[config.mk]
export PLATFORM = asap7
export DESIGN_NAME = key_dispatcher_flat
export DESIGN_NICKNAME = d
export VERILOG_FILES = /design/src/rtl/key_dispatcher_if.sv /design/src/rtl/key_dispatcher.sv /design/src/flat_wrapper.sv
export SDC_FILE = /design/constraint.sdc
export NUM_CORES = 1
export LEC_CHECK = 0
export ABC_AREA = 0
export BUFFER_PORTS_ARGS = -buffer_cell BUFx2_ASAP7_75t_R
export CORE_ASPECT_RATIO = 1.5
export CORE_UTILIZATION = 60
export CORNER = BC
export CTS_BUF_LIST = BUFx4_ASAP7_75t_R BUFx8_ASAP7_75t_R BUFx16f_ASAP7_75t_R
export DETAILED_ROUTE_END_ITERATION = 7
export PLACE_DENSITY_LB_ADDON = 0.1
export RECOVER_POWER = 25
export SLEW_MARGIN = 0
export SYNTH_ARGS = -nofsm -noshare
export SYNTH_HDL_FRONTEND = slang
export SYNTH_SLANG_ARGS = --single-unit
[constraint.sdc]
# times in ps, capacitances in fF
create_clock -name clk -period 620 [get_ports clk]
set_clock_uncertainty 20 [all_clocks]
set_input_delay 124 -clock clk [delete_from_list [all_inputs] [get_ports clk]]
set_output_delay 124 -clock clk [all_outputs]
set_load 1 [all_outputs]
[src/rtl/key_dispatcher_if.sv]
// Handshake bundle between the key dispatcher, the top-level control FSM and the decrypt cores.
// With KEY_DISPATCH_STATS_EN defined the bundle also carries keys_tried and cycles.
interface key_dispatcher_if #(
  parameter int N_CORES = 4
);
  logic               start;
  logic [N_CORES-1:0] req;
  logic [N_CORES-1:0] miss;
  logic [N_CORES-1:0] hit;
  logic [N_CORES-1:0] grant;
  logic [21:0]        key_out;
  logic               busy;
  logic               done;
  logic               success;
  logic [21:0]        result_key;
`ifdef KEY_DISPATCH_STATS_EN
  logic [21:0]        keys_tried;
  logic [31:0]        cycles;

  modport master (
    output start, req, miss, hit,
    input  grant, key_out, busy, done, success, result_key, keys_tried, cycles
  );

  modport slave (
    input  start, req, miss, hit,
    output grant, key_out, busy, done, success, result_key, keys_tried, cycles
  );
`else
  modport master (
    output start, req, miss, hit,
    input  grant, key_out, busy, done, success, result_key
  );

  modport slave (
    input  start, req, miss, hit,
    output grant, key_out, busy, done, success, result_key
  );
`endif
endinterface

[src/rtl/key_dispatcher.sv]
// Round-robin RC4 key scheduler: hands successive 22-bit LFSR keys to N decrypt cores until a hit or exhaustion.
// Optional KEY_DISPATCH_STATS_EN adds keys_tried / cycles counters on the interface.
//
// state   | meaning
// S_IDLE  | waiting for start, outputs quiet
// S_RUN   | issuing keys to requesting cores
// S_DRAIN | key space issued, waiting for outstanding cores to report
// S_DONE  | search finished, success/result_key held
module key_dispatcher #(
  parameter int          N_CORES  = 4,
  parameter int unsigned MAX_KEYS = 4194303
) (
  input  logic          clk,
  input  logic          reset,
  key_dispatcher_if.slave kd
);

  typedef enum logic [1:0] {S_IDLE, S_RUN, S_DRAIN, S_DONE} state_e;

  localparam int          PW    = (N_CORES > 1) ? $clog2(N_CORES) : 1;
  localparam logic [21:0] SEED  = 22'h3FFFFF;
  localparam logic [21:0] MAX_L = MAX_KEYS[21:0];
  localparam logic [PW-1:0] LAST = PW'(N_CORES - 1);

  state_e             state_q, state_d;
  logic [21:0]        lfsr_q, lfsr_d;
  logic [21:0]        issued_q, issued_d;
  logic [21:0]        key_out_q, key_out_d;
  logic [21:0]        result_q, result_d;
  logic [N_CORES-1:0] out_q, out_d;
  logic [N_CORES-1:0] grant_q, grant_d;
  logic [PW-1:0]      rr_q, rr_d;
  logic               success_q, success_d;
  logic               busy_q, busy_d;
  logic               done_q, done_d;
  logic [21:0]        core_key_q [N_CORES];

  logic [N_CORES-1:0] hit_v, ack_v, elig;
  logic [21:0]        hit_key;
  logic [PW-1:0]      pick;
  logic               pick_ok;
  logic               start_ok;

  // Acknowledgements only count for cores that actually hold a key.
  always_comb begin
    hit_v    = kd.hit & out_q;
    ack_v    = (kd.hit | kd.miss) & out_q;
    elig     = kd.req & ~out_q;
    start_ok = kd.start && (state_q == S_IDLE || state_q == S_DONE);
    hit_key  = '0;
    for (int i = N_CORES - 1; i >= 0; i--) begin
      if (hit_v[i]) hit_key = core_key_q[i];
    end
    // Round robin: first eligible above rr_q, then wrap to the low indices.
    pick    = '0;
    pick_ok = 1'b0;
    for (int i = 0; i < N_CORES; i++) begin
      if (!pick_ok && elig[i] && (PW'(i) > rr_q)) begin
        pick    = PW'(i);
        pick_ok = 1'b1;
      end
    end
    for (int i = 0; i < N_CORES; i++) begin
      if (!pick_ok && elig[i] && (PW'(i) <= rr_q)) begin
        pick    = PW'(i);
        pick_ok = 1'b1;
      end
    end
  end

  always_comb begin
    state_d   = state_q;
    lfsr_d    = lfsr_q;
    issued_d  = issued_q;
    out_d     = out_q;
    grant_d   = '0;
    key_out_d = key_out_q;
    rr_d      = rr_q;
    success_d = success_q;
    result_d  = result_q;
    case (state_q)
      S_IDLE, S_DONE: begin
        if (start_ok) begin
          state_d   = S_RUN;
          lfsr_d    = SEED;
          issued_d  = '0;
          out_d     = '0;
          rr_d      = LAST;
          success_d = 1'b0;
          result_d  = '0;
        end
      end
      S_RUN: begin
        out_d = out_q & ~ack_v;
        if (|hit_v) begin
          state_d   = S_DONE;
          success_d = 1'b1;
          result_d  = hit_key;
        end else if (issued_q == MAX_L) begin
          state_d = S_DRAIN;
        end else if (pick_ok) begin
          grant_d   = N_CORES'(1) << pick;
          out_d     = out_d | grant_d;
          key_out_d = lfsr_q;
          lfsr_d    = {lfsr_q[20:0], lfsr_q[21] ^ lfsr_q[0]};
          issued_d  = issued_q + 22'd1;
          rr_d      = pick;
        end
      end
      S_DRAIN: begin
        out_d = out_q & ~ack_v;
        if (|hit_v) begin
          state_d   = S_DONE;
          success_d = 1'b1;
          result_d  = hit_key;
        end else if (out_q == '0) begin
          state_d   = S_DONE;
          success_d = 1'b0;
        end
      end
      default: state_d = S_IDLE;
    endcase
    busy_d = (state_d == S_RUN) || (state_d == S_DRAIN);
    done_d = (state_d == S_DONE);
  end

  always_ff @(posedge clk) begin
    if (reset) state_q <= S_IDLE;
    else       state_q <= state_d;
  end

  always_ff @(posedge clk) begin
    if (reset) begin
      lfsr_q    <= SEED;
      issued_q  <= '0;
      out_q     <= '0;
      grant_q   <= '0;
      key_out_q <= '0;
      rr_q      <= LAST;
      success_q <= 1'b0;
      result_q  <= '0;
      busy_q    <= 1'b0;
      done_q    <= 1'b0;
    end else begin
      lfsr_q    <= lfsr_d;
      issued_q  <= issued_d;
      out_q     <= out_d;
      grant_q   <= grant_d;
      key_out_q <= key_out_d;
      rr_q      <= rr_d;
      success_q <= success_d;
      result_q  <= result_d;
      busy_q    <= busy_d;
      done_q    <= done_d;
    end
  end

  always_ff @(posedge clk) begin
    for (int i = 0; i < N_CORES; i++) begin
      if (reset)           core_key_q[i] <= '0;
      else if (grant_d[i]) core_key_q[i] <= key_out_d;
    end
  end

  assign kd.grant      = grant_q;
  assign kd.key_out    = key_out_q;
  assign kd.busy       = busy_q;
  assign kd.done       = done_q;
  assign kd.success    = success_q;
  assign kd.result_key = result_q;

`ifdef KEY_DISPATCH_STATS_EN
  logic [21:0] tried_q;
  logic [31:0] cyc_q;
  logic        active;

  assign active = (state_q == S_RUN) || (state_q == S_DRAIN);

  always_ff @(posedge clk) begin
    if (reset || start_ok) begin
      tried_q <= '0;
      cyc_q   <= '0;
    end else if (active) begin
      tried_q <= tried_q + 22'($countones(ack_v));
      if (cyc_q != '1) cyc_q <= cyc_q + 32'd1;
    end
  end

  assign kd.keys_tried = tried_q;
  assign kd.cycles     = cyc_q;
`endif

endmodule
[src/flat_wrapper.sv]
// flat-port wrapper written by rule: the top's interface ports become plain ports
module key_dispatcher_flat 
#(
  parameter int          N_CORES  = 4,
  parameter int unsigned MAX_KEYS = 4194303
)
  (clk, reset, kd_start, kd_req, kd_miss, kd_hit, kd_grant, kd_key_out, kd_busy, kd_done, kd_success, kd_result_key);
  key_dispatcher_if #(.N_CORES(N_CORES)) kd_i ();
  input  logic clk;
  input  logic reset;
  input wire logic [$bits(kd_i.start)-1:0] kd_start;
  input wire logic [$bits(kd_i.req)-1:0] kd_req;
  input wire logic [$bits(kd_i.miss)-1:0] kd_miss;
  input wire logic [$bits(kd_i.hit)-1:0] kd_hit;
  output wire logic [$bits(kd_i.grant)-1:0] kd_grant;
  output wire logic [$bits(kd_i.key_out)-1:0] kd_key_out;
  output wire logic [$bits(kd_i.busy)-1:0] kd_busy;
  output wire logic [$bits(kd_i.done)-1:0] kd_done;
  output wire logic [$bits(kd_i.success)-1:0] kd_success;
  output wire logic [$bits(kd_i.result_key)-1:0] kd_result_key;
  assign kd_i.start = kd_start;
  assign kd_i.req = kd_req;
  assign kd_i.miss = kd_miss;
  assign kd_i.hit = kd_hit;
  assign kd_grant = kd_i.grant;
  assign kd_key_out = kd_i.key_out;
  assign kd_busy = kd_i.busy;
  assign kd_done = kd_i.done;
  assign kd_success = kd_i.success;
  assign kd_result_key = kd_i.result_key;
  key_dispatcher #(.N_CORES(N_CORES), .MAX_KEYS(MAX_KEYS)) u_core (.clk(clk), .reset(reset), .kd(kd_i));
endmodule
[asap7_excerpts/config.mk]
# Excerpt of asap7/config.mk
# The design's config.mk overrides what is set with ?=.
export DONT_USE_CELLS          = *x1p*_ASAP7* *xp*_ASAP7*
export DONT_USE_CELLS          += SDF* ICG*
export MIN_ROUTING_LAYER       ?= M2
export MIN_CLK_ROUTING_LAYER   ?= M4
export MAX_ROUTING_LAYER       ?= M7
[asap7_excerpts/tech.lef]
# Excerpt of asap7/lef/asap7_tech_1x_201209.lef
LAYER M1
  TYPE ROUTING ;
  DIRECTION VERTICAL ;
  PITCH 0.036 ;
  WIDTH 0.018 ;
END M1
LAYER M2
  TYPE ROUTING ;
  DIRECTION HORIZONTAL ;
  WIDTH 0.018 ;
  PITCH 0.045 0.036 ;
END M2
LAYER M3
  TYPE ROUTING ;
  DIRECTION VERTICAL ;
  PITCH 0.036 ;
  WIDTH 0.018 ;
END M3
LAYER M4
  TYPE ROUTING ;
  DIRECTION HORIZONTAL ;
  PITCH 0.048 ;
  WIDTH 0.024 ;
END M4
LAYER M5
  TYPE ROUTING ;
  DIRECTION VERTICAL ;
  PITCH 0.048 ;
  WIDTH 0.024 ;
END M5
LAYER M6
  TYPE ROUTING ;
  DIRECTION HORIZONTAL ;
  PITCH 0.064 ;
  WIDTH 0.032 ;
END M6
LAYER M7
  TYPE ROUTING ;
  DIRECTION VERTICAL ;
  PITCH 0.064 ;
  WIDTH 0.032 ;
  TYPE ROUTING ;
  DIRECTION VERTICAL ;
END M7
# Excerpt of asap7/lef/asap7sc7p5t_28_R_1x_220121a.lef
SITE asap7sc7p5t
  CLASS CORE ;
  SIZE 0.054 BY 0.270 ;
END asap7sc7p5t
[asap7_excerpts/setRC.tcl]
# Excerpt of asap7/setRC.tcl
# Resistance in kohm and capacitance in fF, per um of wire. Final timing uses extracted values instead.
set_layer_rc -layer M2 -resistance 4.62311E-02 -capacitance 1.84542E-01
set_layer_rc -layer M3 -resistance 3.63251E-02 -capacitance 1.53955E-01
set_layer_rc -layer M4 -resistance 2.03083E-02 -capacitance 1.89434E-01
set_layer_rc -layer M5 -resistance 1.93005E-02 -capacitance 1.71593E-01
set_layer_rc -layer M6 -resistance 1.18619E-02 -capacitance 1.76146E-01
set_layer_rc -layer M7 -resistance 1.25311E-02 -capacitance 1.47030E-01
set_wire_rc -signal -resistance 3.23151E-02 -capacitance 1.73323E-01
set_wire_rc -clock -resistance 5.13971E-02 -capacitance 1.44549E-01
[asap7_excerpts/cells.lib]
/* Excerpt of the cell library that the flow read, with its values unchanged. Cells: for some kinds
   of gate, the type with the most instances after synthesis of run 1. Some cells of the worst setup
   path after synthesis of run 1 are included. Some of that path's arcs have their delay table, with
   only the index points near the path's slews and loads. Of an arc's conditions, only those that
   set its delay on the path are kept. All files have the units and conditions of the first. Other
   cells, attributes and tables are omitted. */
/* asap7/lib/NLDM/asap7sc7p5t_AO_RVT_FF_nldm_211120.lib.gz */
library (asap7sc7p5t_AO_RVT_FF_nldm_211120) {
  delay_model : table_lookup;
  capacitive_load_unit (1,ff);
  leakage_power_unit : "1pW";
  time_unit : "1ps";
  voltage_unit : "1V";
  nom_temperature : 0;
  nom_voltage : 0.77;
  operating_conditions (PVT_0P77V_0C) {
    process : 1;
    temperature : 0;
    voltage : 0.77;
  }
  lu_table_template (delay_template_7x7_x1) {
    variable_1 : input_net_transition;
    variable_2 : total_output_net_capacitance;
  }
  cell (AO21x1_ASAP7_75t_R) {
    area : 0.08748;
    leakage_power () {
      value : 82.0151;
    }
    pin (Y) {
      direction : output;
      function : "(A1 * A2) + (B)";
      max_capacitance : 46.08;
      timing () {
        related_pin : "B";
        timing_sense : positive_unate;
        timing_type : combinational;
        when : "(!A1 * A2)";
        cell_fall (delay_template_7x7_x1) {
          index_1 ("10, 20");
          index_2 ("1.44, 2.88, 5.76");
          values ( \
            "18.2854, 22.0666, 28.9953", \
            "20.3957, 24.1997, 31.1317" \
          );
        }
      }
    }
    pin (A1) {
      direction : input;
      capacitance : 0.620008;
    }
    pin (A2) {
      direction : input;
      capacitance : 0.634173;
    }
    pin (B) {
      direction : input;
      capacitance : 0.634463;
    }
  }
  cell (AO22x1_ASAP7_75t_R) {
    area : 0.13122;
    pin (Y) {
      direction : output;
      function : "(A1 * A2) + (B1 * B2)";
      max_capacitance : 46.08;
      timing () {
        related_pin : "B1";
        timing_sense : positive_unate;
        timing_type : combinational;
        when : "(!A1 * A2 * B2)";
        cell_fall (delay_template_7x7_x1) {
          index_1 ("5, 10, 20");
          index_2 ("0.72, 1.44, 2.88");
          values ( \
            "17.9028, 20.2715, 24.2617", \
            "19.3033, 21.6672, 25.6709", \
            "22.463, 24.8038, 28.7521" \
          );
        }
      }
    }
    pin (A1) {
      direction : input;
      capacitance : 0.415121;
    }
    pin (A2) {
      direction : input;
      capacitance : 0.451093;
    }
    pin (B1) {
      direction : input;
      capacitance : 0.439486;
    }
    pin (B2) {
      direction : input;
      capacitance : 0.466129;
    }
  }
}
/* asap7/lib/NLDM/asap7sc7p5t_INVBUF_RVT_FF_nldm_220122.lib.gz */
library (asap7sc7p5t_INVBUF_RVT_FF_nldm_211120) {
  lu_table_template (delay_template_7x7_x1) {
    variable_1 : input_net_transition;
    variable_2 : total_output_net_capacitance;
  }
  cell (BUFx2_ASAP7_75t_R) {
    area : 0.0729;
    pin (Y) {
      direction : output;
      function : "A";
      max_capacitance : 92.16;
      timing () {
        related_pin : "A";
        timing_sense : positive_unate;
        timing_type : combinational;
        cell_fall (delay_template_7x7_x1) {
          index_1 ("5, 10");
          index_2 ("1.44, 2.88, 5.76, 11.52");
          values ( \
            "13.3951, 15.6055, 19.421, 26.363", \
            "15.033, 17.2451, 21.0313, 27.9712" \
          );
        }
      }
    }
    pin (A) {
      direction : input;
      capacitance : 0.577042;
    }
  }
  cell (INVx1_ASAP7_75t_R) {
    area : 0.04374;
    leakage_power () {
      value : 32.6162;
    }
    pin (Y) {
      direction : output;
      function : "!A";
      max_capacitance : 46.08;
    }
    pin (A) {
      direction : input;
      capacitance : 0.683716;
    }
  }
}
/* asap7/lib/NLDM/asap7sc7p5t_OA_RVT_FF_nldm_211120.lib.gz */
library (asap7sc7p5t_OA_RVT_FF_nldm_211120) {
  lu_table_template (delay_template_7x7_x1) {
    variable_1 : input_net_transition;
    variable_2 : total_output_net_capacitance;
  }
  cell (OA211x2_ASAP7_75t_R) {
    area : 0.11664;
    pin (Y) {
      direction : output;
      function : "(A1 * B * C) + (A2 * B * C)";
      max_capacitance : 92.16;
      timing () {
        related_pin : "B";
        timing_sense : positive_unate;
        timing_type : combinational;
        when : "(A1 * A2 * C)";
        cell_fall (delay_template_7x7_x1) {
          index_1 ("20, 40");
          index_2 ("1.44, 2.88");
          values ( \
            "30.2822, 33.1619", \
            "37.2423, 40.0897" \
          );
        }
      }
    }
    pin (A1) {
      direction : input;
      capacitance : 0.541166;
    }
    pin (A2) {
      direction : input;
      capacitance : 0.570419;
    }
    pin (B) {
      direction : input;
      capacitance : 0.437017;
    }
    pin (C) {
      direction : input;
      capacitance : 0.447261;
    }
  }
  cell (OAI22x1_ASAP7_75t_R) {
    area : 0.1458;
    leakage_power () {
      value : 120.078;
    }
    pin (Y) {
      direction : output;
      function : "(!A1 * !A2) + (!B1 * !B2)";
      max_capacitance : 46.08;
      timing () {
        related_pin : "A2";
        timing_sense : negative_unate;
        timing_type : combinational;
        when : "(!A1 * B1 * !B2)";
        cell_rise (delay_template_7x7_x1) {
          index_1 ("10, 20, 40");
          index_2 ("0.72, 1.44");
          values ( \
            "8.87031, 10.8412", \
            "11.1002, 13.6362", \
            "14.253, 17.5424" \
          );
        }
      }
    }
    pin (A1) {
      direction : input;
      capacitance : 1.19764;
    }
    pin (A2) {
      direction : input;
      capacitance : 1.33519;
    }
    pin (B1) {
      direction : input;
      capacitance : 1.10439;
    }
    pin (B2) {
      direction : input;
      capacitance : 1.24926;
    }
  }
}
/* asap7/lib/NLDM/asap7sc7p5t_SIMPLE_RVT_FF_nldm_211120.lib.gz */
library (asap7sc7p5t_SIMPLE_RVT_FF_nldm_250407) {
  lu_table_template (delay_template_7x7) {
    variable_1 : input_net_transition;
    variable_2 : total_output_net_capacitance;
  }
  cell (OR2x2_ASAP7_75t_R) {
    area : 0.08748;
    cell_leakage_power : 106.799;
    leakage_power () {
      value : 106.799;
    }
    pin (Y) {
      direction : output;
      function : "(A) + (B)";
      max_capacitance : 92.16;
    }
    pin (A) {
      direction : input;
      capacitance : 0.574119;
    }
    pin (B) {
      direction : input;
      capacitance : 0.572042;
    }
  }
  cell (OR3x1_ASAP7_75t_R) {
    area : 0.08748;
    pin (Y) {
      direction : output;
      function : "(A) + (B) + (C)";
      max_capacitance : 46.08;
      timing () {
        related_pin : "C";
        timing_sense : positive_unate;
        timing_type : combinational;
        cell_fall (delay_template_7x7) {
          index_1 ("10, 20");
          index_2 ("0.72, 1.44, 2.88");
          values ( \
            "20.6325, 23.1986, 27.4568", \
            "22.3352, 24.8895, 29.1497" \
          );
        }
      }
    }
    pin (A) {
      direction : input;
      capacitance : 0.653695;
    }
    pin (B) {
      direction : input;
      capacitance : 0.613187;
    }
    pin (C) {
      direction : input;
      capacitance : 0.646268;
    }
  }
}
/* asap7/lib/NLDM/asap7sc7p5t_SEQ_RVT_FF_nldm_220123.lib */
library (asap7sc7p5t_SEQ_RVT_FF_nldm_220123) {
  cell (DFFHQNx1_ASAP7_75t_R) {
    area : 0.2916;
    leakage_power () {
      value : 150.698;
    }
    pin (QN) {
      direction : output;
      function : "IQN";
      max_capacitance : 46.08;
    }
    pin (CLK) {
      direction : input;
      capacitance : 0.52201;
    }
    pin (D) {
      direction : input;
      capacitance : 0.62135;
    }
    ff (IQN,IQNN) {
      clocked_on : "CLK";
      next_state : "!D";
    }
  }
}
# Word level (Yosys, flattened, before mapping)
# Memories as Yosys holds them, arrays and structs flattened.
# Index checks and enable logic that the tools add are counted.
dict set report classes {
  addsub 1
  order_cmp 6
  n_eq_ne 14
  shifts 1
  n_mux 77
  bitwise 13
  n_reduce_logical 30
}
# op count
set op_table {}
lappend op_table {{$mux W22} 21}
lappend op_table {{$pmux W22 S2} 3}
lappend op_table {{$mux W4} 8}
lappend op_table {{$mux W2} 15}
lappend op_table {{$mux W1} 26}
lappend op_table {{$add A22 B1 Y22 const B} 1}
lappend op_table {{$eq A22 B22 Y1 const B} 1}
lappend op_table {{$and A4 B4 Y4} 4}
lappend op_table {{$logic_and A1 B1 Y1} 13}
lappend op_table {{$pmux W4 S3} 1}
lappend op_table {{$eq A2 B2 Y1 const B} 4}
lappend op_table {{$ne A2 B1 Y1 const B} 4}
lappend op_table {{$not A4 Y4} 2}
lappend op_table {{$or A4 B4 Y4} 2}
lappend op_table {{$logic_not A1 Y1} 6}
lappend op_table {{$pmux W2 S3} 1}
lappend op_table {{$reduce_and A5 Y1} 1}
lappend op_table {{$eq A2 B1 Y1 const B} 2}
lappend op_table {{$gt A2 B2 Y1 const A} 2}
lappend op_table {{$le A2 B2 Y1 const A} 2}
lappend op_table {{$logic_not A4 Y1} 1}
lappend op_table {{$ne A2 B2 Y1 const B} 2}
lappend op_table {{$or A1 B1 Y1} 4}
lappend op_table {{$pmux W2 S2} 1}
lappend op_table {{other kinds (13)} 15}
dict set report word_totals {
  ff_bits 103
  mem_bits_rw 88
  input_bits 15
  out_inout_bits 51
  wordCells 154
  n_memories 1
}
# memory words word_bits read_ports rd_clocked_by_memory_dff write_ports line_no
set memory_table {}
lappend memory_table {u_core.core_key_q 4 22 4 0 4 key_dispatcher.sv:36} ;# logic [21:0] core_key_q [N_CORES];

# Logic depth before layout (Yosys ltp)
# Gate-level depths: netlist of run 1.
dict set report logic_depth {
  depth_word 36
  ltp_mapped 10
}

# Worst setup path after synthesis of run 1
# Ideal clock, no wire load.
dict set report synth_timing {
  path_type {input-to-reg}
  start {input port kd_req[0]}
  end {memory u_core.core_key_q[3][0]}
  t_arrival_ps 309.7
  slack_ps 276.7
  cell_stages 8
  cell_sequence {AO22x1 > OR4x1 > OA211x2 > AO21x1 > OR3x1 > BUFx2 > BUFx3 > OAI22x1}
}
# item line_no
set synth_lines {}
lappend synth_lines {{start, declared} flat_wrapper.sv:12} ;# input wire logic [$bits(kd_i.req)-1:0] kd_req;
lappend synth_lines {{end, declared} key_dispatcher.sv:36}

# Use of the excerpt's cells after synthesis of run 1
# lib_cell count area_um2
set synth_cell_usage {}
lappend synth_cell_usage {DFFHQNx1 191 55.696}
lappend synth_cell_usage {OAI22x1 88 12.830}
lappend synth_cell_usage {INVx1 80 3.499}
lappend synth_cell_usage {OR2x2 49 4.287}
lappend synth_cell_usage {AO21x1 40 3.499}
lappend synth_cell_usage {BUFx2 40 2.916}
lappend synth_cell_usage {OR3x1 17 1.487}
lappend synth_cell_usage {OA211x2 5 0.583}
lappend synth_cell_usage {AO22x1 2 0.262}
lappend synth_cell_usage {{types not in the excerpt (31)} 340 37.369}
lappend synth_cell_usage {{all cells} 852 122.428}

# Worst setup path after synthesis of run 1, arc by arc
# Ideal clock, no wire load.
dict set report synth_launch {
  path_type {input-to-reg}
  port_arrival_ps 124.0
}
# lib_cell arc edges input_transition_ps output_load_fF cell_delay_ps
set synth_arcs {}
lappend synth_arcs {AO22x1 {B1 to Y} {fall to fall} 0.0 1.85 20.0}
lappend synth_arcs {OR4x1 {D to Y} {fall to fall} 13.7 3.00 34.8}
lappend synth_arcs {OA211x2 {B to Y} {fall to fall} 21.3 1.97 31.8}
lappend synth_arcs {AO21x1 {B to Y} {fall to fall} 12.6 2.30 21.1}
lappend synth_arcs {OR3x1 {C to Y} {fall to fall} 14.8 0.58 20.9}
lappend synth_arcs {BUFx2 {A to Y} {fall to fall} 7.9 5.09 19.5}
lappend synth_arcs {BUFx3 {A to Y} {fall to fall} 15.7 13.34 26.1}
lappend synth_arcs {OAI22x1 {A2 to Y} {fall to rise} 25.0 0.62 11.5}
dict set report synth_capture {
  t_arrival_ps 309.7
  required_ps 586.4
  slack_ps 276.7
}

==> results of run 1 <==
## routing by layer
layer,vias up,GRT usage [%],part of all wire (%)
M7,-,0,0
M6,0,0,0
M5,0,2.700,2.4
M4,55,2.558,8.0
M3,363,23.54,55
M2,4148,22.36,35
M1,2972,-,-
## worst max-delay path: cells and delay by family, from the launching register on
family,cells,cell delay (ps)
buf+inv,2,75
simple gates,5,289
compound gates,1,10
flops,1,51
## cell usage in the layout (no fill, tap or decap), types with 5 or more instances in the layout
cell type  count
DFFHQNx1     191
OAI22x1       88
INVx1         80
BUFx2         66
OA21x2        55
OR2x2         49
AO21x1        40
AND3x1        35
OAI21x1       32
NOR2x1        32
AND2x2        30
AOI21x1       29
AO221x1       22
OR3x1         18
BUFx16f       18
NAND2x1       12
OR4x1         10
BUFx3          9
OA211x2        5
AOI211x1       5
## worst min path at each step
stage                                             endpoint  cells past startpoint                                    from
floorplan            u_core.core_key_q[0][0]$_SDFFCE_PN0P_                      1   u_core.core_key_q[0][0]$_SDFFCE_PN0P_
global placement    u_core.core_key_q[3][19]$_SDFFCE_PN0P_                      1  u_core.core_key_q[3][19]$_SDFFCE_PN0P_
detailed placement  u_core.core_key_q[0][12]$_SDFFCE_PN0P_                      1  u_core.core_key_q[0][12]$_SDFFCE_PN0P_
CTS                 u_core.core_key_q[1][11]$_SDFFCE_PN0P_                      1  u_core.core_key_q[1][11]$_SDFFCE_PN0P_
global route        u_core.core_key_q[1][11]$_SDFFCE_PN0P_                      1  u_core.core_key_q[1][11]$_SDFFCE_PN0P_
finish               u_core.core_key_q[1][7]$_SDFFCE_PN0P_                      1   u_core.core_key_q[1][7]$_SDFFCE_PN0P_
## final cells by class
type / instances / area (µm²) / share of cell area (%)
well taps: 128 / 3.732 / 2.852
flip-flops and latches: 191 / 55.70 / 42.56
repair buffers: 76 / 5.919 / 4.523
inverters: 80 / 3.499 / 2.674
multi-input cells: 495 / 55.01 / 42.03
clock inverters: 8 / 0.6269 / 0.4791
clock buffers: 24 / 6.386 / 4.880
## cell families (layout without fill, tap and decap cells)
| kind of cell | count (synthesis) | count (layout) |
|---|---|---|
| buffers and inverters | 166 | 188 |
| flip-flops | 191 | 191 |
| XOR/XNOR | 2 | 2 |
| AND/OR/NAND/NOR | 203 | 203 |
| AO/OA/AOI/OAI | 290 | 290 |
## registers in the layout (all words and copies together), names as in the netlist
signal and cells:
u_core.kd.key_out 22, u_core.kd.success 1, u_core.state_q 2, u_core.issued_q 22, u_core.out_q 4, u_core.kd.done 1
u_core.core_key_q 88, u_core.kd.grant 4, u_core.kd.busy 1, u_core.kd.result_key 22, u_core.lfsr_q 22, u_core.rr_q 2
## stage by stage
stage | hold slack (ps) | cell area [µm²] | setup slack, ps | cells
floorplan | 13.95 | 122.4 | 276.7 | 852
global placement | 14.88 | 123.6 | 158.6 | 969
detailed placement | 14.95 | 124.0 | 154.7 | 970
CTS | 15.47 | 131.0 | 188.8 | 1002
global route | 15.79 | 130.9 | 142.0 | 1002
finish | 15.28 | 130.9 | 155.1 | 1002
## power by group through the flow
stage | sequential, W | clock [W] | combinational (W)
3_5_place_dp | 0.000538 | 0 | 0.000167
6_report | 0.000523 | 0.000496 | 0.000168
2_1_floorplan | 0.000533 | 0 | 0.000166
4_1_cts | 0.000523 | 0.000499 | 0.000168
5_1_grt | 0.000524 | 0.000514 | 0.000175
3_3_place_gp | 0.000537 | 0 | 0.000163
==> qor.txt, run 1 <==
final worst path period need -> 464.9 ps
Yosys cell types -> 40
Rows -> 64
drt total wl -> 2.242 mm
Yosys reg bits -> 191
area grow syn2layout -> 6.895%
die span in y -> 19.50 µm
vias in the first global route -> 7165
compound-gate portion of the synthesized area -> 29.37%
most area-consuming cells after synthesis -> DFFHQNx1, OAI22x1, OA21x2
startpoint types -> flop
adder and majority cell fraction of the synthesized area -> 0%
Max clock buf depth -> 2
post-synth top area share -> 45.49%
Setup CP Type -> flop to flop
power consumption -> 0.001187 W
Slew HR -> 26.57%
CP endpoint kind -> flop
pin count of the biggest net entering global routing -> 52
grt ovf -> 0
setup bufs post-CTS -> 0
fill cell count -> 1029
Pint -> 0.0008675 W
root buffer cell -> BUFx4
DIE AREA -> 266.4 µm²
main combinational cell family by area after synthesis -> compound AO/OA/AOI/OAI gates
Final Slew Violations -> 0
share of cells above drive strength 1 -> 29.75%
post-synthesis sequential area ratio -> 45.49%
1st-iter DRT viols -> 159
crit-path most repeated cell -> OR4x1
Worst-Margin Slew -> 235.0 ps
Syn Inst Count -> 852
mapped cell area -> 122.4 µm²
Reg power frac -> 44.1%
Worst Path Arrival -> 518 ps
CTS Hold Bufs -> 0
Post-Syn Area per Cell -> 0.1437 µm²
power share of the combinational group -> 14.1%
Async SR Flop Fraction -> 0%
Final Hold Violating Endpoints -> 0
Worst R2R Path Depth -> 8
routed length on M4 -> 180 µm
clk sinks -> 191
Resize count post-CTS -> 0
min-delay worst type -> flop to flop
outcome -> finished, final reports clean
setup TNS -> 0 ps
Worst path slowest cell -> OR4x1
Detail Route Antenna Nets -> 0
Synth top cells by count -> DFFHQNx1, OAI22x1, INVx1, OA21x2, OR2x2
r2r startpoint -> u_core.issued_q[0]$_SDFFE_PP0P_
wire length on M3 -> 1.230 mm
Initial Utilization -> 61.02%
fmax -> 2.151 GHz
Cell Pwr Density -> 9069 nW/µm²
share of the core filled with cells -> 65.23%
Syn Nets -> 867
max cap viols -> 0
most frequent cell after synthesis -> DFFHQNx1
# setup viols final -> 0
Net Switching -> 0.0003192 W
Leak -> 78.57 nW
H-Tree Depth -> 4
Main synth FF type -> DFFHQNx1
Clock power frac -> 41.8%
routed len/inst -> 2.238 µm
CP Launch Point -> u_core.issued_q[0]$_SDFFE_PP0P_
I/O pin count -> 66
reg2reg setup slack -> 155 ps
final period utilization -> 74.98%
Routed M2 length -> 776 µm
worst setup path endpoint -> u_core.core_key_q[1][1]$_SDFFCE_PN0P_
XOR/XNOR Fraction of Synth Area -> 0.2620%
Ys Warns -> 1
placer congestion estimate -> 0.5525
CP cell instances -> OR4x1, OR4x1, OR3x1, NAND2x1, BUFx3, OR4x1, BUFx3, OAI22x1
r2r endpoint -> u_core.core_key_q[1][1]$_SDFFCE_PN0P_
post-DP HPWL -> 1.537 mm
average vias per placed instance -> 7.523
DRT Pass-1 Iters -> 4
final net count -> 876
CTS tree -> done
Post-route DRC -> 0
switching portion of total power -> 26.90%
PortBufs -> 65
CTS clk-pin slew, worst paths -> 13 ps
cell taking the most area after synthesis -> DFFHQNx1
core area -> 200.6 µm²
Critical Path RT -> 673 ps
CTS Buf Count -> 17
GRT Overall Usage -> 10.61%
global-route wire length before repair -> 3.591 mm
diode count -> 0
Die W -> 13.66 µm
Crit path largest cell delay -> 85 ps
DR vias -> 7538
unrepaired setup endpoints after global routing -> false
CP max FO -> 30
post-synthesis simple-gate area fraction -> 15.37%
maximum vdd drop -> 0.003190 V
clock latency on the worst-skew pair -> 81 ps
(Power assumes the default switching activity.)
==> run 2: changes to the inputs <==
CORE_UTILIZATION = 55   (was 60)
clock period = 390 ps   (was 620 ps; I/O delays follow)
==> run 2 against run 1 <==
Against the previous run:
- critical path depth is 1 lower
- sequential cell count is the same
- first-iteration DRC count shrank 18%
- sequential power grew 59%
- hold slack got worse by 9.3 ps
- fmax grew 35%
- worst setup slack worse by 110 ps
- die area grew 7.9%
- routed wire length rose by 8.1%
- largest power group unchanged
- highest routed layer unchanged
==> qor.txt, run 2 (synthesis results as in run 1) <==
final hold slack -> 5.937 ps (was 15.28 ps)
area grow syn2layout -> 8.122% (was 6.895%)
r2r endpoint -> u_core.core_key_q[0][20]$_SDFFCE_PN0P_ (was u_core.core_key_q[1][1]$_SDFFCE_PN0P_)
CP endpoint kind -> flop (unchanged)
final instance area -> 132.4 µm² (was 130.9 µm²)
most flop-heavy register -> u_core.core_key_q (unchanged)
vias in the first global route -> 7390 (was 7165)
fmax -> 2.899 GHz (was 2.151 GHz)
drt total wl -> 2.423 mm (was 2.242 mm)
root buffer cell -> BUFx4 (unchanged)
DIE AREA -> 287.5 µm² (was 266.4 µm²)
die span in y -> 20.27 µm (was 19.50 µm)
Initial Utilization -> 55.70% (was 61.02%)
Final Slew Violations -> 0 (unchanged)
PortBufs -> 65 (unchanged)
setup TNS -> 0 ps (unchanged)
max reg flops -> 88 (unchanged)
Final Hold Violating Endpoints -> 0 (unchanged)
most frequent cells in the layout -> DFFHQNx1, OAI22x1, INVx1 (unchanged)
WP buf/inv -> 1 (was 2)
power share of the combinational group -> 14.0% (was 14.1%)
DRT Pass-1 Iters -> 3 (was 4)
Worst path slowest cell -> DFFHQNx1 (was OR4x1)
reg2reg setup slack -> 45 ps (was 155 ps)
outcome -> finished, final reports clean (unchanged)
crit-path most repeated cell -> OR4x1 (unchanged)
1st-iter DRT viols -> 130 (was 159)
grt ovf -> 0 (unchanged)
global-route wire length before repair -> 3.840 mm (was 3.591 mm)
CTS clk-pin slew, worst paths -> 13 ps (about the same)
Clock power frac -> 42.9% (was 41.8%)
routed len/inst -> 2.385 µm (was 2.238 µm)
CP cell instances -> OR4x1, OR4x1, OR3x2, NAND2x1, BUFx3, AO21x1, OAI22x1 (was OR4x1, OR4x1, OR3x1, NAND2x1, BUFx3, OR4x1, BUFx3, OAI22x1)
CTS Buf Count -> 17 (unchanged)
max cap viols -> 0 (unchanged)
worst setup path endpoint -> u_core.core_key_q[0][20]$_SDFFCE_PN0P_ (was u_core.core_key_q[1][1]$_SDFFCE_PN0P_)
unrepaired setup endpoints after global routing -> false (unchanged)
CP max FO -> 21 (was 30)
instance count on the critical path -> 7 (was 8)
Detail Route Antenna Nets -> 0 (unchanged)
hold path startpoint -> reset (was u_core.core_key_q[1][7]$_SDFFCE_PN0P_)
pin count of the biggest net entering global routing -> 43 (was 52)
CP Launch Point -> u_core.issued_q[0]$_SDFFE_PP0P_ (unchanged)
Post-route DRC -> 0 (unchanged)
share of cells above drive strength 1 -> 30.50% (was 29.75%)
diode count -> 0 (unchanged)
Resize count post-CTS -> 0 (unchanged)
core area -> 219.8 µm² (was 200.6 µm²)
GRT Overall Usage -> 10.62% (was 10.61%)
H-Tree Depth -> 4 (unchanged)
DR vias -> 7740 (was 7538)
Setup CP Type -> flop to flop (unchanged)
final net count -> 884 (was 876)
clock latency on the worst-skew pair -> 82 ps (was 81 ps)
Crit path largest cell delay -> 51 ps (was 85 ps)
# setup viols final -> 0 (unchanged)
Die W -> 14.18 µm (was 13.66 µm)
average vias per placed instance -> 7.618 (was 7.523)
final worst path period need -> 344.9 ps (was 464.9 ps)
switching portion of total power -> 27.29% (was 26.90%)
Routed M2 length -> 871 µm (was 776 µm)
Worst Path Arrival -> 398 ps (was 518 ps)
post-DP HPWL -> 1.630 mm (was 1.537 mm)
r2r startpoint -> u_core.issued_q[0]$_SDFFE_PP0P_ (unchanged)
Leak -> 80.12 nW (was 78.57 nW)
Worst R2R Path Depth -> 7 (was 8)
placer congestion estimate -> 0.5610 (was 0.5525)
Critical Path RT -> 444 ps (was 673 ps)
Pint -> 0.001400 W (was 0.0008675 W)
Worst-Margin Slew -> 192.7 ps (was 235.0 ps)
Cell Pwr Density -> 14550 nW/µm² (was 9069 nW/µm²)
startpoint types -> flop (unchanged)
Rows -> 67 (was 64)
min-delay worst type -> primary input to flop (was flop to flop)
Post-DP Area -> 124.7 µm² (was 124.0 µm²)
final period utilization -> 88.44% (was 74.98%)
Slew HR -> 39.79% (was 26.57%)
wire length on M3 -> 1.323 mm (was 1.230 mm)
Net Switching -> 0.0005255 W (was 0.0003192 W)
Top Metal Used -> M5 (unchanged)
routed length on M4 -> 172 µm (was 180 µm)
I/O pin count -> 66 (unchanged)
maximum vdd drop -> 0.004669 V (was 0.003190 V)
CTS tree -> done (unchanged)
most common cell after layout, fill and taps aside -> DFFHQNx1 (unchanged)
Reg power frac -> 43.1% (was 44.1%)
Max clock buf depth -> 2 (unchanged)
CP delay by family, top -> simple AND/OR/NAND/NOR gates (unchanged)
clk sinks -> 191 (unchanged)
-- run 2: layer usage --
layer	vias to the layer above	GRT usage, %
M7	-	0
M1	2988	-
M4	62	2.647
M5	0	2.548
M3	376	23.47
M6	0	0
M2	4314	22.58
-- run 2: power by group through the flow --
stage          sequential (W)  combinational [W]  clock, W
5_1_grt              0.000832           0.000280  0.000856
2_1_floorplan        0.000847           0.000263         0
3_3_place_gp         0.000853           0.000266         0
4_1_cts              0.000831           0.000269  0.000832
6_report             0.000831           0.000269  0.000826
3_5_place_dp         0.000854           0.000269         0
-- run 2: worst min-delay path by stage --
| stage | end | slack, ps | cells past startpoint |
|---|---|---|---|
| 3_5_place_dp | u_core.core_key_q[0][15]$_SDFFCE_PN0P_ | 15 | 1 |
| 4_1_cts | u_core.out_q[2]$_SDFFE_PP0P_ | 4 | 3 |
| 5_1_grt | u_core.out_q[3]$_SDFFE_PP0P_ | 4 | 2 |
| 6_report | u_core.out_q[3]$_SDFFE_PP0P_ | 6 | 2 |
| 2_1_floorplan | u_core.core_key_q[0][0]$_SDFFCE_PN0P_ | 14 | 1 |
| 3_3_place_gp | u_core.core_key_q[3][18]$_SDFFCE_PN0P_ | 15 | 1 |
-- run 2: final cells by class --
type                       instances  area [µm²]
timing repair buffer              84       6.605
multi-input combinational        495       55.08
tap                              134       3.907
inverter                          80       3.499
clock inverter                     9       1.006
sequential                       191       55.70
clock buffer                      23       6.576
fill                            1147       87.42
-- run 2: per-stage QoR --
stage	power, W	util (%)	instances	setup slack, ps
6_report	0.001926	60.23	1016	45.07
5_1_grt	0.001968	60.23	1016	34.93
4_1_cts	0.001931	60.21	1015	50.15
3_5_place_dp	0.001122	56.76	983	46.69
3_3_place_gp	0.001120	56.76	983	48.62
2_1_floorplan	0.001111	-	852	92.70
-- run 2: repair_timing --
action / CTS / global route
hold buffers: 0 / 1
setup buffers: 0 / 0
endpoints found under the hold margin: 0 / 1
-- run 2: worst reg2reg max path, stage by stage (launching register included) --
cell and delay [ps]:
DFFHQNx1 51, OR4x1 44, OR4x1 48, OR3x2 45
NAND2x1 36, BUFx3 36, AO21x1 41, OAI22x1 18
==> run 3: changes to the inputs <==
CORE_UTILIZATION = 60   (was 55)
CTS_CLUSTER_SIZE = 40   (was not set)
clock period = 410 ps   (was 390 ps; I/O delays follow)
==> run 3 against run 2 <==
Against the previous run:
- combinational power is 6% lower
- final cell count decreased by 0.69%
- utilization rose by 5.5 points
- final area shrank 0.42%
- worst setup slack improved by 4.6 ps
- sequential share of layout area grew 0.18 points
- routed wire length up 0.25%
- die area is 7.3% lower
- register-to-register slack better by 5 ps
- total power shrank 5.7%
- critical endpoint is now u_core.core_key_q[2][6]$_SDFFCE_PN0P_
==> qor.txt, run 3 (synthesis results as in run 1) <==
outcome -> finished, final reports clean (unchanged)
CTS clk-pin slew, worst paths -> 13 ps (about the same)
most frequent cells in the layout -> DFFHQNx1, OAI22x1, INVx1 (unchanged)
Die W -> 13.66 µm (was 14.18 µm)
min-delay worst type -> primary input to flop (unchanged)
clock latency on the worst-skew pair -> 82 ps (about the same)
setup TNS -> 0 ps (unchanged)
most flop-heavy register -> u_core.core_key_q (unchanged)
final instance area -> 131.8 µm² (was 132.4 µm²)
Post-route DRC -> 0 (unchanged)
most common cell after layout, fill and taps aside -> DFFHQNx1 (unchanged)
DIE AREA -> 266.4 µm² (was 287.5 µm²)
Rows -> 64 (was 67)
Resize count post-CTS -> 0 (unchanged)
Final Hold Violating Endpoints -> 0 (unchanged)
grt ovf -> 0 (unchanged)
core area -> 200.6 µm² (was 219.8 µm²)
max reg flops -> 88 (unchanged)
Placed Instances -> 977 (was 983)
Multi-input gate area -> 55.01 µm² (was 55.08 µm²)
Setup CP Type -> flop to flop (unchanged)
Worst R2R Path Depth -> 7 (unchanged)
vias in the first global route -> 7420 (was 7390)
final period utilization -> 87.89% (was 88.44%)
final net count -> 883 (was 884)
CP Launch Point -> u_core.issued_q[0]$_SDFFE_PP0P_ (unchanged)
Detail Route Antenna Nets -> 0 (unchanged)
Initial Utilization -> 61.02% (was 55.70%)
reg2reg setup slack -> 50 ps (was 45 ps)
PortBufs -> 65 (unchanged)
root buffer cell -> BUFx4 (unchanged)
Worst-Margin Slew -> 155.2 ps (was 192.7 ps)
share of cells above drive strength 1 -> 30.31% (was 30.50%)
Final Slew Violations -> 0 (unchanged)
startpoint types -> flop (unchanged)
Cell Pwr Density -> 13780 nW/µm² (was 14550 nW/µm²)
routed length on M4 -> 213 µm (was 172 µm)
placer congestion estimate -> 0.5760 (was 0.5610)
CTS tree -> done (unchanged)
H-Tree Depth -> 4 (unchanged)
storage element area -> 55.70 µm² (unchanged)
routed len/inst -> 2.407 µm (was 2.385 µm)
clk sinks -> 191 (unchanged)
final worst path period need -> 360.4 ps (was 344.9 ps)
CP endpoint kind -> flop (unchanged)
drt total wl -> 2.429 mm (was 2.423 mm)
Post-DP Area -> 124.5 µm² (was 124.7 µm²)
area grow syn2layout -> 7.670% (was 8.122%)
unrepaired setup endpoints after global routing -> false (unchanged)
global-route wire length before repair -> 3.855 mm (was 3.840 mm)
fill cell count -> 1014 (was 1147)
r2r endpoint -> u_core.core_key_q[2][6]$_SDFFCE_PN0P_ (was u_core.core_key_q[0][20]$_SDFFCE_PN0P_)
share of the core filled with cells -> 65.70% (was 60.23%)
maximum vdd drop -> 0.004873 V (was 0.004669 V)
# setup viols final -> 0 (unchanged)
setup bufs post-CTS -> 0 (unchanged)
fmax -> 2.775 GHz (was 2.899 GHz)
1st-iter DRT viols -> 184 (was 130)
CTS Buf Count -> 17 (unchanged)
post-DP HPWL -> 1.639 mm (was 1.630 mm)
Slew HR -> 51.51% (was 39.79%)
CTS Hold Bufs -> 0 (unchanged)
Leak -> 79.57 nW (was 80.12 nW)
final hold slack -> 4.915 ps (was 5.937 ps)
max cap viols -> 0 (unchanged)
r2r startpoint -> u_core.issued_q[0]$_SDFFE_PP0P_ (unchanged)
DR vias -> 7775 (was 7740)
CP max FO -> 22 (was 21)
Max clock buf depth -> 2 (unchanged)
GRT Overall Usage -> 11.43% (was 10.62%)
average vias per placed instance -> 7.706 (was 7.618)
wire length on M3 -> 1.285 mm (was 1.323 mm)
Routed M2 length -> 872 µm (was 871 µm)
DRT Pass-1 Iters -> 4 (was 3)
Worst Path Arrival -> 411 ps (was 398 ps)
pin count of the biggest net entering global routing -> 25 (was 43)
Critical Path RT -> 461 ps (was 444 ps)
worst setup path endpoint -> u_core.core_key_q[2][6]$_SDFFCE_PN0P_ (was u_core.core_key_q[0][20]$_SDFFCE_PN0P_)
Final Instance Count excl. Fillers -> 1009 (was 1016)
I/O pin count -> 66 (unchanged)
diode count -> 0 (unchanged)
die span in y -> 19.50 µm (was 20.27 µm)
[run 3: cell count changes in the layout (fill, tap and decap cells not counted)]
cell,before,now
BUFx6f,4,3
BUFx8,4,1
INVx2,3,4
OR3x1,17,18
AND2x2,29,30
BUFx16f,18,19
INVx3,0,4
AND2x4,1,0
INVx5,5,2
OR3x2,1,0
[run 3: metrics by stage]
step	power [W]	worst slack, ps
after floorplan	0.001057	108.7
after global placement	0.001063	70.11
after detailed placement	0.001066	65.06
after CTS	0.001821	66.49
after global routing	0.001854	36.17
final	0.001816	49.64
[run 3: layer usage]
| metal | part of all wire (%) | GRT usage, % | vias to the layer above |
|---|---|---|---|
| M7 | 0 | 0 | - |
| M6 | 0 | 0 | 0 |
| M5 | 2.4 | 2.654 | 0 |
| M4 | 8.8 | 2.987 | 64 |
| M3 | 53 | 24.46 | 414 |
| M2 | 36 | 25.27 | 4311 |
| M1 | - | - | 2986 |
[run 3: layout make-up]
class                           instances  area share [%]
Multi-Input combinational cell        495           41.73
Sequential cell                       191           42.25
Tap cell                              128           2.832
Clock inverter                         11          0.7964
Timing Repair Buffer                   83           4.900
Inverter                               80           2.655
Clock buffer                           21           4.834
[run 3: where the power goes]
| group | switching (W) | internal (W) |
|---|---|---|
| registers | 0.0000291 | 0.000762 |
| logic | 0.000168 | 0.0000856 |
| clock network | 0.000300 | 0.000471 |
[run 3: worst max-delay path, cell delays in order (launching register included)]
cell	delay [ps]
DFFHQNx1	51
OR4x1	44
OR4x1	47
OR3x1	48
NAND2x1	40
BUFx3	36
AO21x1	37
OAI22x1	16
[run 3: worst min path at each step]
stage / slack, ps / to / start / cells past startpoint
4_1_cts: 4 / u_core.out_q[2]$_SDFFE_PP0P_ / kd_miss[2] / 3
5_1_grt: 2 / u_core.out_q[2]$_SDFFE_PP0P_ / kd_miss[2] / 3
2_1_floorplan: 14 / u_core.core_key_q[0][0]$_SDFFCE_PN0P_ / u_core.core_key_q[0][0]$_SDFFCE_PN0P_ / 1
3_3_place_gp: 15 / u_core.core_key_q[3][21]$_SDFFCE_PN0P_ / u_core.core_key_q[3][21]$_SDFFCE_PN0P_ / 1
6_report: 5 / u_core.out_q[2]$_SDFFE_PP0P_ / kd_miss[2] / 3
3_5_place_dp: 15 / u_core.core_key_q[0][9]$_SDFFCE_PN0P_ / u_core.core_key_q[0][9]$_SDFFCE_PN0P_ / 1
